File: src/rtl/alu_pkg.sv
// Shared definitions for the ALU and its two-port arbiter: opcode constants,
// FSM state encoding and the registered-operation record.
package alu_pkg;

    localparam int DATA_W = 32;
    localparam int CTRL_W = 4;

    localparam logic [CTRL_W-1:0] OP_AND = 4'b0000;
    localparam logic [CTRL_W-1:0] OP_OR  = 4'b0001;
    localparam logic [CTRL_W-1:0] OP_ADD = 4'b0010;
    localparam logic [CTRL_W-1:0] OP_SUB = 4'b0110;
    localparam logic [CTRL_W-1:0] OP_SLT = 4'b0111;
    localparam logic [CTRL_W-1:0] OP_NOR = 4'b1100;

    typedef enum logic [1:0] {
        IDLE = 2'd0,
        EXEC = 2'd1,
        RESP = 2'd2
    } state_t;

    typedef struct packed {
        logic [DATA_W-1:0] a;
        logic [DATA_W-1:0] b;
        logic [CTRL_W-1:0] ctrl;
        logic              owner;
    } op_t;

endpackage

File: src/rtl/alu.sv
// Combinational 32-bit ALU; unknown opcodes produce a zero result.
module alu
    import alu_pkg::*;
(
    input  logic [DATA_W-1:0] a,
    input  logic [DATA_W-1:0] b,
    input  logic [CTRL_W-1:0] ctrl,
    output logic [DATA_W-1:0] result,
    output logic              zero
);

    // NOTE: result gets a default before the case so no path leaves it unassigned (no latch).
    always_comb begin
        result = '0;
        case (ctrl)
            OP_AND: result = a & b;
            OP_OR:  result = a | b;
            OP_ADD: result = a + b;
            OP_SUB: result = a - b;
            OP_SLT: result = {{(DATA_W-1){1'b0}}, (a < b)};
            OP_NOR: result = ~(a | b);
            default: result = '0;
        endcase
    end

    assign zero = (result == '0);

endmodule

File: src/rtl/alu_arbiter.sv
// Shares a single ALU between two requesters with round-robin grant and
// one operation in flight (IDLE -> EXEC -> RESP).
module alu_arbiter
    import alu_pkg::*;
(
    input  logic        clk,
    input  logic        reset,
    input  logic        req0_valid,
    output logic        req0_ready,
    input  logic [31:0] req0_a,
    input  logic [31:0] req0_b,
    input  logic [3:0]  req0_ctrl,
    input  logic        req1_valid,
    output logic        req1_ready,
    input  logic [31:0] req1_a,
    input  logic [31:0] req1_b,
    input  logic [3:0]  req1_ctrl,
    output logic        rsp0_valid,
    input  logic        rsp0_ready,
    output logic [31:0] rsp0_result,
    output logic        rsp0_zero,
    output logic        rsp1_valid,
    input  logic        rsp1_ready,
    output logic [31:0] rsp1_result,
    output logic        rsp1_zero,
    output logic        busy
);

    state_t            state_q;
    state_t            state_d;
    op_t               op_q;
    logic              last_q;
    logic [DATA_W-1:0] result_q;
    logic              zero_q;

    logic              gnt;
    logic              accept;
    logic              rsp_hs;
    logic [DATA_W-1:0] alu_result;
    logic              alu_zero;

    // Port 1 wins when it is the only requester or when port 0 was served last.
    assign gnt    = req1_valid & (~req0_valid | ~last_q);
    assign accept = req0_ready | req1_ready;
    assign rsp_hs = (state_q == RESP) & (op_q.owner ? rsp1_ready : rsp0_ready);

    // NOTE: sequential state uses non-blocking assignments so every register samples pre-edge values.
    always_ff @(posedge clk) begin
        if (reset) begin
            state_q <= IDLE;
        end else begin
            state_q <= state_d;
        end
    end

    always_comb begin
        state_d = state_q;
        case (state_q)
            IDLE:    if (accept) state_d = EXEC;
            EXEC:    state_d = RESP;
            RESP:    if (rsp_hs) state_d = IDLE;
            default: state_d = IDLE;
        endcase
    end

    // Handshake outputs are masked during reset so nothing is offered or accepted that cycle.
    always_comb begin
        req0_ready = 1'b0;
        req1_ready = 1'b0;
        rsp0_valid = 1'b0;
        rsp1_valid = 1'b0;
        busy       = (state_q != IDLE);
        case (state_q)
            IDLE: begin
                req0_ready = ~reset & req0_valid & ~gnt;
                req1_ready = ~reset & req1_valid & gnt;
            end
            RESP: begin
                rsp0_valid = ~reset & ~op_q.owner;
                rsp1_valid = ~reset & op_q.owner;
            end
            default: ;
        endcase
    end

    always_ff @(posedge clk) begin
        if (reset) begin
            op_q     <= '0;
            last_q   <= 1'b1;
            result_q <= '0;
            zero_q   <= 1'b0;
        end else begin
            if (accept) begin
                op_q.a     <= gnt ? req1_a : req0_a;
                op_q.b     <= gnt ? req1_b : req0_b;
                op_q.ctrl  <= gnt ? req1_ctrl : req0_ctrl;
                op_q.owner <= gnt;
                last_q     <= gnt;
            end
            if (state_q == EXEC) begin
                result_q <= alu_result;
                zero_q   <= alu_zero;
            end
        end
    end

    alu u_alu (
        .a      (op_q.a),
        .b      (op_q.b),
        .ctrl   (op_q.ctrl),
        .result (alu_result),
        .zero   (alu_zero)
    );

    assign rsp0_result = result_q;
    assign rsp1_result = result_q;
    assign rsp0_zero   = zero_q;
    assign rsp1_zero   = zero_q;

endmodule

File: config.mk
export PLATFORM = ihp-sg13g2
export DESIGN_NAME = alu_arbiter
export DESIGN_NICKNAME = d
export VERILOG_FILES = /design/src/rtl/alu_pkg.sv /design/src/rtl/alu.sv /design/src/rtl/alu_arbiter.sv
export SDC_FILE = /design/constraint.sdc
export NUM_CORES = 1
export LEC_CHECK = 0
export BUFFER_PORTS_ARGS = -buffer_cell sg13g2_buf_2
export CAP_MARGIN = 15
export CORE_UTILIZATION = 40
export CTS_CLUSTER_SIZE = 6
export DETAILED_ROUTE_END_ITERATION = 7
export GPL_TIMING_DRIVEN = 0
export PLACE_DENSITY = 0.61
export REMOVE_ABC_BUFFERS = 1
export SLEW_MARGIN = 20
export SYNTH_ARGS = -nofsm -noshare
export SYNTH_HDL_FRONTEND = slang
export SYNTH_SLANG_ARGS = --single-unit
export TNS_END_PERCENT = 20
File: constraint.sdc
create_clock -name clk -period 5.5 [get_ports clk]
set_clock_uncertainty 0.05 [all_clocks]
set_input_delay 1.1 -clock clk [delete_from_list [all_inputs] [get_ports clk]]
set_output_delay 1.1 -clock clk [all_outputs]
set_load 0.03 [all_outputs]
==> out/qor_table.md, run 1 <==
| Parameter | Reported | Unit |
|:---|:---|:---|
| Status | complete, but fails checks | - |
| Violated checks | fanout limit | - |
| Final total negative setup slack | 0 | ps |
| N_taps | 0 | - |
| Pre-CTS WS | 1328 | ps |
| Register area share after synthesis | 0.2952 | - |
| Clock transition at the register clock pins on the worst setup and hold paths after CTS | 30 | ps |
| Post-CTS setup repair buffer count | 0 | - |
| Weighted congestion reported at the end of routability-driven placement | 0.5268 | - |
| Critical Path End Type | flip-flop | - |
| Core occupancy in the finished layout | 0.4830 | - |
| Critical setup path kind | reg -> reg | - |
| Pin count of the biggest net entering global routing | 17 | - |
| Number of violations reported at the end of detailed-routing iteration 0 | 653 | - |
| Cell area after technology mapping | 17420 | um2 |
| Non-filler cells, final | 1723 | - |
| Clock tree from TritonCTS | done | - |
| Worst hold-check path type | reg -> reg | - |
| Mean instance size in the synthesized netlist | 12.30 | um2 |
| Net count, final | 1860 | - |
| WL final | 47560 | um |
| Worst Tran Pin Value | 678.8 | ps |
| Area of placed instances | 19750 | um2 |
| Data required, critical path | 5640 | ps |
| Number of ports placed on the die boundary | 213 | - |
| Kind of start point of the critical path | flip-flop | - |
| Fraction of final layout cells with drive strength greater than 1 | 0.1393 | - |
| Yosys Warn Count | 1 | - |
| Max-slew violations | 0 | - |
| Count of buffers from port buffering | 212 | - |
| Hold Violations, Final | 0 | - |
| Worst supply voltage drop on vdd | 2.730 | mV |
| Final Power | 2.550 | mW |
| X dimension of the die | 243.7 | um |
| Syn-to-layout area delta | 17.88 | % |
| Number of cell rows | 54 | - |
| Total via count after detailed routing | 10570 | - |
| Final setup violating endpoints | 0 | - |
| Initial core utilization | 0.4098 | - |
| Count of placed standard cells including taps | 1699 | - |
| Post-CTS Resized | 0 | - |
| Layout Cell Area excl Fill | 20540 | um2 |
| Number of max-cap violations | 0 | - |
| Most common flop cell mapped by yosys | dfrbpq_1 | - |
| Setup ws final | 1328 | ps |
| ANT nets after route | 0 | - |
| Critical path peak fanout | 8 | - |
| Routed wire length on Metal4 | 2033 | um |
| Wire length of the first global-routing pass | 71500 | um |
| DR DRC count | 0 | - |
| Routed length per placed instance | 27.60 | um |
| Time the worst path needs with I/O delays and setup | 4172 | ps |
| Overall Global Routing Usage | 0.1035 | - |
| Die Span Y | 243.7 | um |
| Detail Route Metal3 WL | 20670 | um |
| Number of sinks on the clock net | 105 | - |
| Clock root buffer | buf_8 | - |
| Number of vias per cell after detailed routing | 6.136 | - |
| Ant. Diodes | 0 | - |
| Period utilisation layout | 0.7586 | - |
| Worst hold slack | 266.0 | ps |
| Number of antenna violations at the first check in global routing | 0 | - |
| Syn Inst Count | 1416 | - |
| Arrival @ worst endpoint | 4310 | ps |
| Leakage component of the power | 1442 | nW |
| Timing-limited maximum frequency | 239.7 | MHz |
| Number of filler cells placed in the layout | 2704 | - |
| Distinct cells, synth | 37 | - |
| DR top layer | Metal5 | - |
| H-tree levels | 4 | - |
| Die ar. | 59390 | um2 |
| RSZ-0062 raised after global routing | no | - |
| Num CTS Buffers | 17 | - |
| Placeable core area | 42520 | um2 |
| Rel. slew slack | 0.7293 | - |
| Pre-Repair DR Iteration Count | 4 | - |
| Clock insertion delay at the later pin of the skew report | 300 | ps |
| Routed Metal2 length | 24850 | um |
| HPWL after detailed placement | 38760 | um |
| Number of global-route vias before repair | 10450 | - |
| Flop and latch count out of synthesis | 105 | - |
| Worst-case clock buffer depth | 2 | - |
| Pins over their fanout limit | 1 | - |
| CTS Hold Buffers Added | 0 | - |
| Areal power density over the cells | 124.1 | nW/um2 |
| GRT Residual Overflow | 0 | - |
-- cell type report --
| type | instances | area (um2) | share of cell area |
|---|---|---|---|
| clock buffers | 17 | 749.3 | 0.03648 |
| clock inverters | 7 | 38.10 | 0.001855 |
| inverters | 51 | 277.6 | 0.01352 |
| multi-input cells | 1085 | 10620 | 0.5171 |
| flip-flops and latches | 105 | 5144 | 0.2504 |
| tie cells | 105 | 762.0 | 0.03710 |
| repair buffers | 353 | 2947 | 0.1435 |
-- Yosys cell counts, drive strengths merged, types with 24 or more instances --
master / n / area share
a21oi: 86 / 0.045
a221oi: 39 / 0.032
a22oi: 30 / 0.019
and2: 26 / 0.014
buf: 174 / 0.079
dfrbpq: 105 / 0.30
inv: 51 / 0.016
mux2: 76 / 0.079
nand2: 97 / 0.040
nand2b: 28 / 0.015
nand3: 27 / 0.014
nor2: 285 / 0.12
nor2b: 25 / 0.013
nor3: 120 / 0.064
o21ai: 123 / 0.064
xnor2: 24 / 0.020
-- cells by family after synthesis --
family / count (synthesis) / synth area share
AOI/OAI and AO/OA: 294 / 0.1721
DFF: 105 / 0.2952
muxes: 76 / 0.07915
xor gates and xnor gates: 44 / 0.03666
buffers and inverters: 225 / 0.09477
and+or+nand+nor: 671 / 0.3217
other: 1 / 0.0004166
-- report_power, final --
group | internal, mW | total (mW) | switching [mW]
sequential | 1.12 | 1.17 | 0.0499
clock | 0.440 | 0.684 | 0.243
combinational | 0.266 | 0.700 | 0.433
total | 1.82 | 2.55 | 0.726
-- worst paths after layout --
path                        from             end  slack [ps]  cells past startpoint
setup / recovery         op_q[1]       rsp0_zero        1330                     22
hold / removal    rsp0_result[7]  rsp0_result[7]         270                      2
setup reg to reg         op_q[1]       rsp0_zero        1330                     22
hold reg to reg   rsp0_result[7]  rsp0_result[7]         270                      2
-- metal layers --
metal	vias up	global-route usage
Metal1	5372	-
Metal3	310	0.1636
Metal4	6	0.003004
Metal2	4884	0.2566
Metal5	-	0
-- critical path, cell delays in order (launching register included) --
cell      delay [ps]
dfrbpq_1         170
buf_1            190
buf_1            230
buf_1            220
inv_1            140
buf_1            240
buf_1            250
and2_1           130
buf_1            170
buf_1            240
and2_1           130
nand2_1           50
nor2_1            40
a21oi_1           80
nand4_1          170
nor2_1           190
nand4_1          260
nor4_1           160
nand4_1          210
nor2_1           140
nand4_1          280
nor4_2           170
a21o_1           140
-- registers in the layout, indices dropped and copies added (netlist names) --
register and flops:
op_q 69, rsp0_result 32, state_q 2, last_q 1, rsp0_zero 1
-- cells in the final DEF (no fill, tap or decap), drive strengths merged --
master / Yosys / layout
nor2: 285 / 285
nand3b: 4 / 4
nor4: 19 / 19
xnor2: 24 / 24
xor2: 20 / 20
or4: 3 / 3
dfrbpq: 105 / 105
tiehi: 1 / 105
a21o: 16 / 16
nand2: 97 / 97
nand4: 11 / 11
nand2b: 28 / 28
buf: 174 / 370
and3: 6 / 6
inv: 51 / 58
and4: 1 / 1
nor3: 120 / 120
mux2: 76 / 76
nand3: 27 / 27
or2: 11 / 11
a22oi: 30 / 30
a21oi: 86 / 86
o21ai: 123 / 123
a221oi: 39 / 39
nor2b: 25 / 25
or3: 8 / 8
and2: 26 / 26
No activity file was read; power rests on OpenSTA's default activity.
==> inputs of run 2 (changes only) <==
PLACE_DENSITY = 0.64   (was 0.61)
clock period = 3.8 ns   (was 5.5 ns; I/O delays follow)
==> run 2 against run 1 <==
Against the previous run:
- the run still ends with fanout limit unresolved
- maximum frequency is 18% higher
- worst hold slack worse by 1.7 ps
- via count is 0.46% lower
- utilization is 0.064 points higher
- non-clock buffer count is 2 higher
- largest power group unchanged
- highest routed layer is now Metal4
==> out/qor_table.md, run 2 (synthesized netlist as in run 1, its figures left out) <==
| Parameter | Reported | Unit |
|:---|:---|:---|
| Status | complete, but fails checks | - |
| Violated checks | fanout limit | - |
| Number of antenna violations at the first check in global routing | 0 | - |
| Metal2 layer usage reported by global route | 0.2564 | - |
| Number of filler cells placed in the layout | 2693 | - |
| Clock root buffer | buf_8 | - |
| Areal power density over the cells | 179.3 | nW/um2 |
| HPWL after detailed placement | 38560 | um |
| Data required, critical path | 3950 | ps |
| Routed length per placed instance | 27.43 | um |
| Commonest cells after routing, fill and taps aside | 285 x nor2_1, 219 x buf_2, 136 x buf_1 | - |
| Setup ws final | 263.2 | ps |
| Critical Path End Type | flip-flop | - |
| N_taps | 0 | - |
| Hold Violations, Final | 0 | - |
| Worst-case clock buffer depth | 2 | - |
| Total via count after detailed routing | 10520 | - |
| Arrival @ worst endpoint | 3680 | ps |
| Worst Tran Pin Value | 450.8 | ps |
| Placeable core area | 42520 | um2 |
| Routing layer with the top usage in global route | Metal2 | - |
| Kind of start point of the critical path | flip-flop | - |
| Die Span Y | 243.7 | um |
| Final setup violating endpoints | 0 | - |
| Die ar. | 59390 | um2 |
| Rel. slew slack | 0.8202 | - |
| Clock tree from TritonCTS | done | - |
| Max-slew violations | 0 | - |
| Critical path peak fanout | 8 | - |
| Leakage component of the power | 1446 | nW |
| Clock insertion delay at the later pin of the skew report | 310 | ps |
| WL final | 47320 | um |
| Worst supply voltage drop on vdd | 3.034 | mV |
| Largest reg by FF count | op_q | - |
| GRT Residual Overflow | 0 | - |
| Number of ports placed on the die boundary | 213 | - |
| ANT nets after route | 0 | - |
| Syn-to-layout area delta | 18.04 | % |
| Net count, final | 1862 | - |
| Clock transition at the register clock pins on the worst setup and hold paths after CTS | 30 | ps |
| Num CTS Buffers | 17 | - |
| Number of sinks on the clock net | 105 | - |
| Number of max-cap violations | 0 | - |
| Ant. Diodes | 0 | - |
| Period utilisation layout | 0.9307 | - |
| Wire length of the first global-routing pass | 70940 | um |
| Critical setup path kind | reg -> reg | - |
| Number of cell rows | 54 | - |
| Worst hold-check path type | reg -> reg | - |
| Global-route track usage on Metal4 | 0.002418 | - |
| Fraction of final layout cells with drive strength greater than 1 | 0.1432 | - |
| RSZ-0062 raised after global routing | no | - |
| Weighted congestion reported at the end of routability-driven placement | 0.5353 | - |
| Final Power | 3.687 | mW |
| Number of vias per cell after detailed routing | 6.100 | - |
| Metal3 GRT Util | 0.1626 | - |
| Number of global-route vias before repair | 10340 | - |
| Initial core utilization | 0.4098 | - |
| DR DRC count | 0 | - |
| Overall Global Routing Usage | 0.1030 | - |
| Number of violations reported at the end of detailed-routing iteration 0 | 620 | - |
| Pins over their fanout limit | 1 | - |
| Pre-CTS WS | -20.52 | ps |
| Timing-limited maximum frequency | 282.7 | MHz |
| Pre-Repair DR Iteration Count | 5 | - |
| Core occupancy in the finished layout | 0.4837 | - |
| H-tree levels | 4 | - |
| X dimension of the die | 243.7 | um |
| Leading cell type in the layout, fill and taps excluded | nor2_1 | - |
| Pin count of the biggest net entering global routing | 17 | - |
| Max reg flops | 69 | - |
| Count of buffers from port buffering | 212 | - |
| Time the worst path needs with I/O delays and setup | 3537 | ps |
| CTS Hold Buffers Added | 0 | - |
run 2: changes by cell type in the layout (fill, tap and decap cells not counted):
cell,delta
buf_1,-5
buf_2,+7
run 2: path summary, 6_finish.rpt:
kind,startpoint,end,slack (ps),cells past startpoint
hold / removal,rsp0_result[16],rsp0_result[16],260,2
setup reg to reg,op_q[1],rsp0_zero,260,21
hold reg to reg,rsp0_result[16],rsp0_result[16],260,2
setup / recovery,op_q[1],rsp0_zero,260,21
run 2: timing repair:
| action | 4_1_cts | 5_1_grt |
|---|---|---|
| endpoints found under the setup margin | 1 | 1 |
| resized for setup | 1 | 4 |
| pin swaps | 0 | 3 |
| setup buffers | 0 | 5 |
run 2: area by class of cell:
| type | count | area, um2 | area share |
|---|---|---|---|
| Timing Repair Buffer | 355 | 2974 | 0.1446 |
| Clock inverter | 7 | 38.10 | 0.001853 |
| Multi-Input combinational cell | 1085 | 10620 | 0.5165 |
| Tie cell | 105 | 762.0 | 0.03705 |
| Inverter | 51 | 277.6 | 0.01350 |
| Clock buffer | 17 | 749.3 | 0.03644 |
| Sequential cell | 105 | 5144 | 0.2501 |
run 2: metrics by stage:
step                      std cells  hold WS, ps  setup TNS (ps)  instance area (um2)
after global routing           1725        289.7               0                20570
final                          1725        264.3               0                20570
after floorplan                1346        257.7          -921.3                16810
after global placement         1558        252.6         -147450                18730
after detailed placement       1696        260.1          -20.52                19730
after CTS                      1720        268.4               0                20520
run 2: power by group:
part	switching (mW)	internal, mW
logic	0.624	0.390
clock network	0.347	0.637
registers	0.0721	1.62
total	1.04	2.64
run 2: layer usage:
metal,vias up,share of wire,wire [um]
Metal4,0,0.051,2424
Metal1,5389,-,-
Metal5,-,0,0
Metal2,4780,0.51,24210
Metal3,354,0.44,20680
run 2: worst max-delay path, cell delays in order (launching register included):
cell	delay [ps]
dfrbpq_1	170
buf_1	160
buf_2	180
inv_1	90
buf_2	170
buf_2	180
and2_1	100
buf_1	190
buf_2	210
and2_1	110
nand2_1	40
nor2_1	40
a21oi_1	90
nand4_1	210
nor2_1	190
nand4_1	230
nor4_1	160
nand4_1	190
nor2_1	120
nand4_1	240
nor4_2	180
a21o_1	140
==> inputs of run 3 (changes only) <==
BUFFER_PORTS_ARGS = default   (was -buffer_cell sg13g2_buf_2)
CORE_MARGIN = 24   (was default)
DONT_BUFFER_PORTS = 1   (was default)
PLACE_DENSITY = 0.58   (was 0.64)
==> run 3 against run 2 <==
Against the previous run:
- the flow still finishes with violations (fanout limit)
- worst hold slack improved by 24 ps
- largest cell class unchanged
- critical path type unchanged
- first-iteration DRC count decreased by 30%
- sequential power increased by 2%
- critical endpoint unchanged
- global-route usage decreased by 1.2 points
- via count decreased by 8.5%
- register-to-register slack improved by 50 ps
- utilization decreased by 4.8 points
- worst setup slack improved by 47 ps
- die area increased by 11%
- power decreased by 2.3%
- final area decreased by 10%
- clock power increased by 1%
==> out/qor_table.md, run 3 (synthesized netlist as in run 1, its figures left out) <==
| Parameter | Reported | Unit |
|:---|:---|:---|
| Initial core utilization | 0.4098 | - |
| Net count, final | 1632 | - |
| Die ar. | 65900 | um2 |
| Number of antenna violations at the first check in global routing | 0 | - |
| Data required, critical path | 3940 | ps |
| Status | complete, but fails checks | - |
| Worst hold slack | 288.0 | ps |
| Sw power | 1.022 | mW |
| Proportion of power drawn by combinational gates | 0.243 | - |
| Overall Global Routing Usage | 0.09099 | - |
| Clock transition at the register clock pins on the worst setup and hold paths after CTS | 30 | ps |
| Period utilisation layout | 0.9183 | - |
| Max-slew violations | 0 | - |
| Max reg flops | 69 | - |
| Routed Metal2 length | 23840 | um |
| Final Power | 3.602 | mW |
| Placeable core area | 42520 | um2 |
| Fraction of final layout cells with drive strength greater than 1 | 0.02408 | - |
| ANT nets after route | 0 | - |
| Detail Route Metal3 WL | 20640 | um |
| Number of global-route vias before repair | 9650 | - |
| Setup slack on the worst flop-to-flop path | 310 | ps |
| Kind of start point of the critical path | flip-flop | - |
| Worst-case clock buffer depth | 2 | - |
| Pins over their fanout limit | 1 | - |
| Pre-Repair DR Iteration Count | 4 | - |
| Proportion of power drawn by the clock network | 0.276 | - |
| Critical path peak fanout | 8 | - |
| Routed wire length on Metal4 | 1402 | um |
| Internal Dissipation | 2.579 | mW |
| Total via count after detailed routing | 9625 | - |
| Clock tree from TritonCTS | done | - |
| Commonest cells after routing, fill and taps aside | 285 x nor2_1, 123 x o21ai_1, 117 x nor3_1, 117 x buf_1 | - |
| Wire length of the first global-routing pass | 68240 | um |
| Num CTS Buffers | 17 | - |
| Worst Tran Pin Value | 564.0 | ps |
| Areal power density over the cells | 194.6 | nW/um2 |
| Critical setup path kind | reg -> reg | - |
| Ant. Diodes | 0 | - |
| Routed length per placed instance | 30.69 | um |
| H-tree levels | 4 | - |
| GRT Residual Overflow | 0 | - |
| X dimension of the die | 256.7 | um |
| Time the worst path needs with I/O delays and setup | 3490 | ps |
| RSZ-0062 raised after global routing | no | - |
| Leading cell type in the layout, fill and taps excluded | nor2_1 | - |
| Die Span Y | 256.7 | um |
| Timing-limited maximum frequency | 286.6 | MHz |
| Pin count of the biggest net entering global routing | 101 | - |
| Leakage component of the power | 1563 | nW |
| Number of cell rows | 54 | - |
| CTS Hold Buffers Added | 0 | - |
| Critical Path End Type | flip-flop | - |
| Worst supply voltage drop on vdd | 7.736 | mV |
| Hold Violations, Final | 0 | - |
| Number of violations reported at the end of detailed-routing iteration 0 | 434 | - |
| Arrival @ worst endpoint | 3630 | ps |
| Syn-to-layout area delta | 6.258 | % |
| Weighted congestion reported at the end of routability-driven placement | 0.5444 | - |
| DR DRC count | 0 | - |
| N_taps | 0 | - |
| Violated checks | fanout limit | - |
| Clock root buffer | buf_8 | - |
| Sequential share of power | 0.481 | - |
| Number of ports placed on the die boundary | 213 | - |
| Number of max-cap violations | 0 | - |
| Count of buffers from port buffering | 0 | - |
| Final setup violating endpoints | 0 | - |
| Number of vias per cell after detailed routing | 6.438 | - |
| Clock insertion delay at the later pin of the skew report | 310 | ps |
| Number of sinks on the clock net | 105 | - |
| HPWL after detailed placement | 36700 | um |
| Worst hold-check path type | reg -> reg | - |
| Largest reg by FF count | op_q | - |
| WL final | 45880 | um |
| Rel. slew slack | 0.7751 | - |
| Switching part of the total power | 0.2837 | - |
[run 3: per-layer routing]
layer	global-route usage	up-vias	share of wire
Metal2	0.2249	4428	0.52
Metal5	0	-	0.000065
Metal3	0.1468	271	0.45
Metal4	0.0001323	2	0.031
Metal1	-	4924	-
[run 3: area by class of cell]
| type | count | area [um2] |
|---|---|---|
| multi-input cells | 1085 | 10620 |
| tie cells | 105 | 762.0 |
| clock buffers | 17 | 749.3 |
| fillers | 2704 | 24010 |
| flip-flops and latches | 105 | 5144 |
| inverters | 51 | 277.6 |
| repair buffers | 125 | 921.7 |
| clock inverters | 7 | 38.10 |
[run 3: through the flow]
| stage | cell area [um2] | utilization | worst slack (ps) | setup TNS (ps) | std cells |
|---|---|---|---|---|---|
| floorplan | 16810 | - | -549.6 | -921.3 | 1346 |
| global placement | 16810 | 0.3952 | -1505 | -105630 | 1346 |
| detailed placement | 17660 | 0.4153 | 61.66 | 0 | 1464 |
| CTS | 18450 | 0.4339 | 49.73 | 0 | 1488 |
| global route | 18510 | 0.4354 | 11.96 | 0 | 1495 |
| finish | 18510 | 0.4354 | 310.4 | 0 | 1495 |
[run 3: power groups by stage]
stage / Clock, mW / Combinational, mW / Sequential, mW
2_1_floorplan: 0 / 0.615 / 1.75
3_3_place_gp: 0 / 0.795 / 1.80
3_5_place_dp: 0 / 0.858 / 1.75
4_1_cts: 1.01 / 0.862 / 1.73
5_1_grt: 1.06 / 0.972 / 1.74
6_report: 0.996 / 0.875 / 1.73
[run 3: worst paths after layout]
| check | startpoint | end | depth (start not counted) |
|---|---|---|---|
| max | op_q[47] | rsp0_zero | 19 |
| min | op_q[0] | op_q[0] | 2 |
| max reg2reg | op_q[47] | rsp0_zero | 19 |
| min reg2reg | op_q[0] | op_q[0] | 2 |
[run 3: timing repair]
action	in CTS	in global routing
setup endpoints to repair	0	1
resized for setup	0	5
setup buffers	0	7
[run 3: worst max-delay path: stages (launching register included)]
cell and delay [ps]:
dfrbpq_1 200, buf_1 200, xnor2_1 200, nor4_1 100, or4_1 220, a21oi_2 160, a221oi_1 120, buf_2 120
buf_2 90, o21ai_1 150, a22oi_1 230, nor4_1 250, a21oi_1 130, xnor2_1 110, a221oi_1 130, nand2_1 130
nor4_1 190, nand4_1 280, nor4_2 170, a21o_1 130
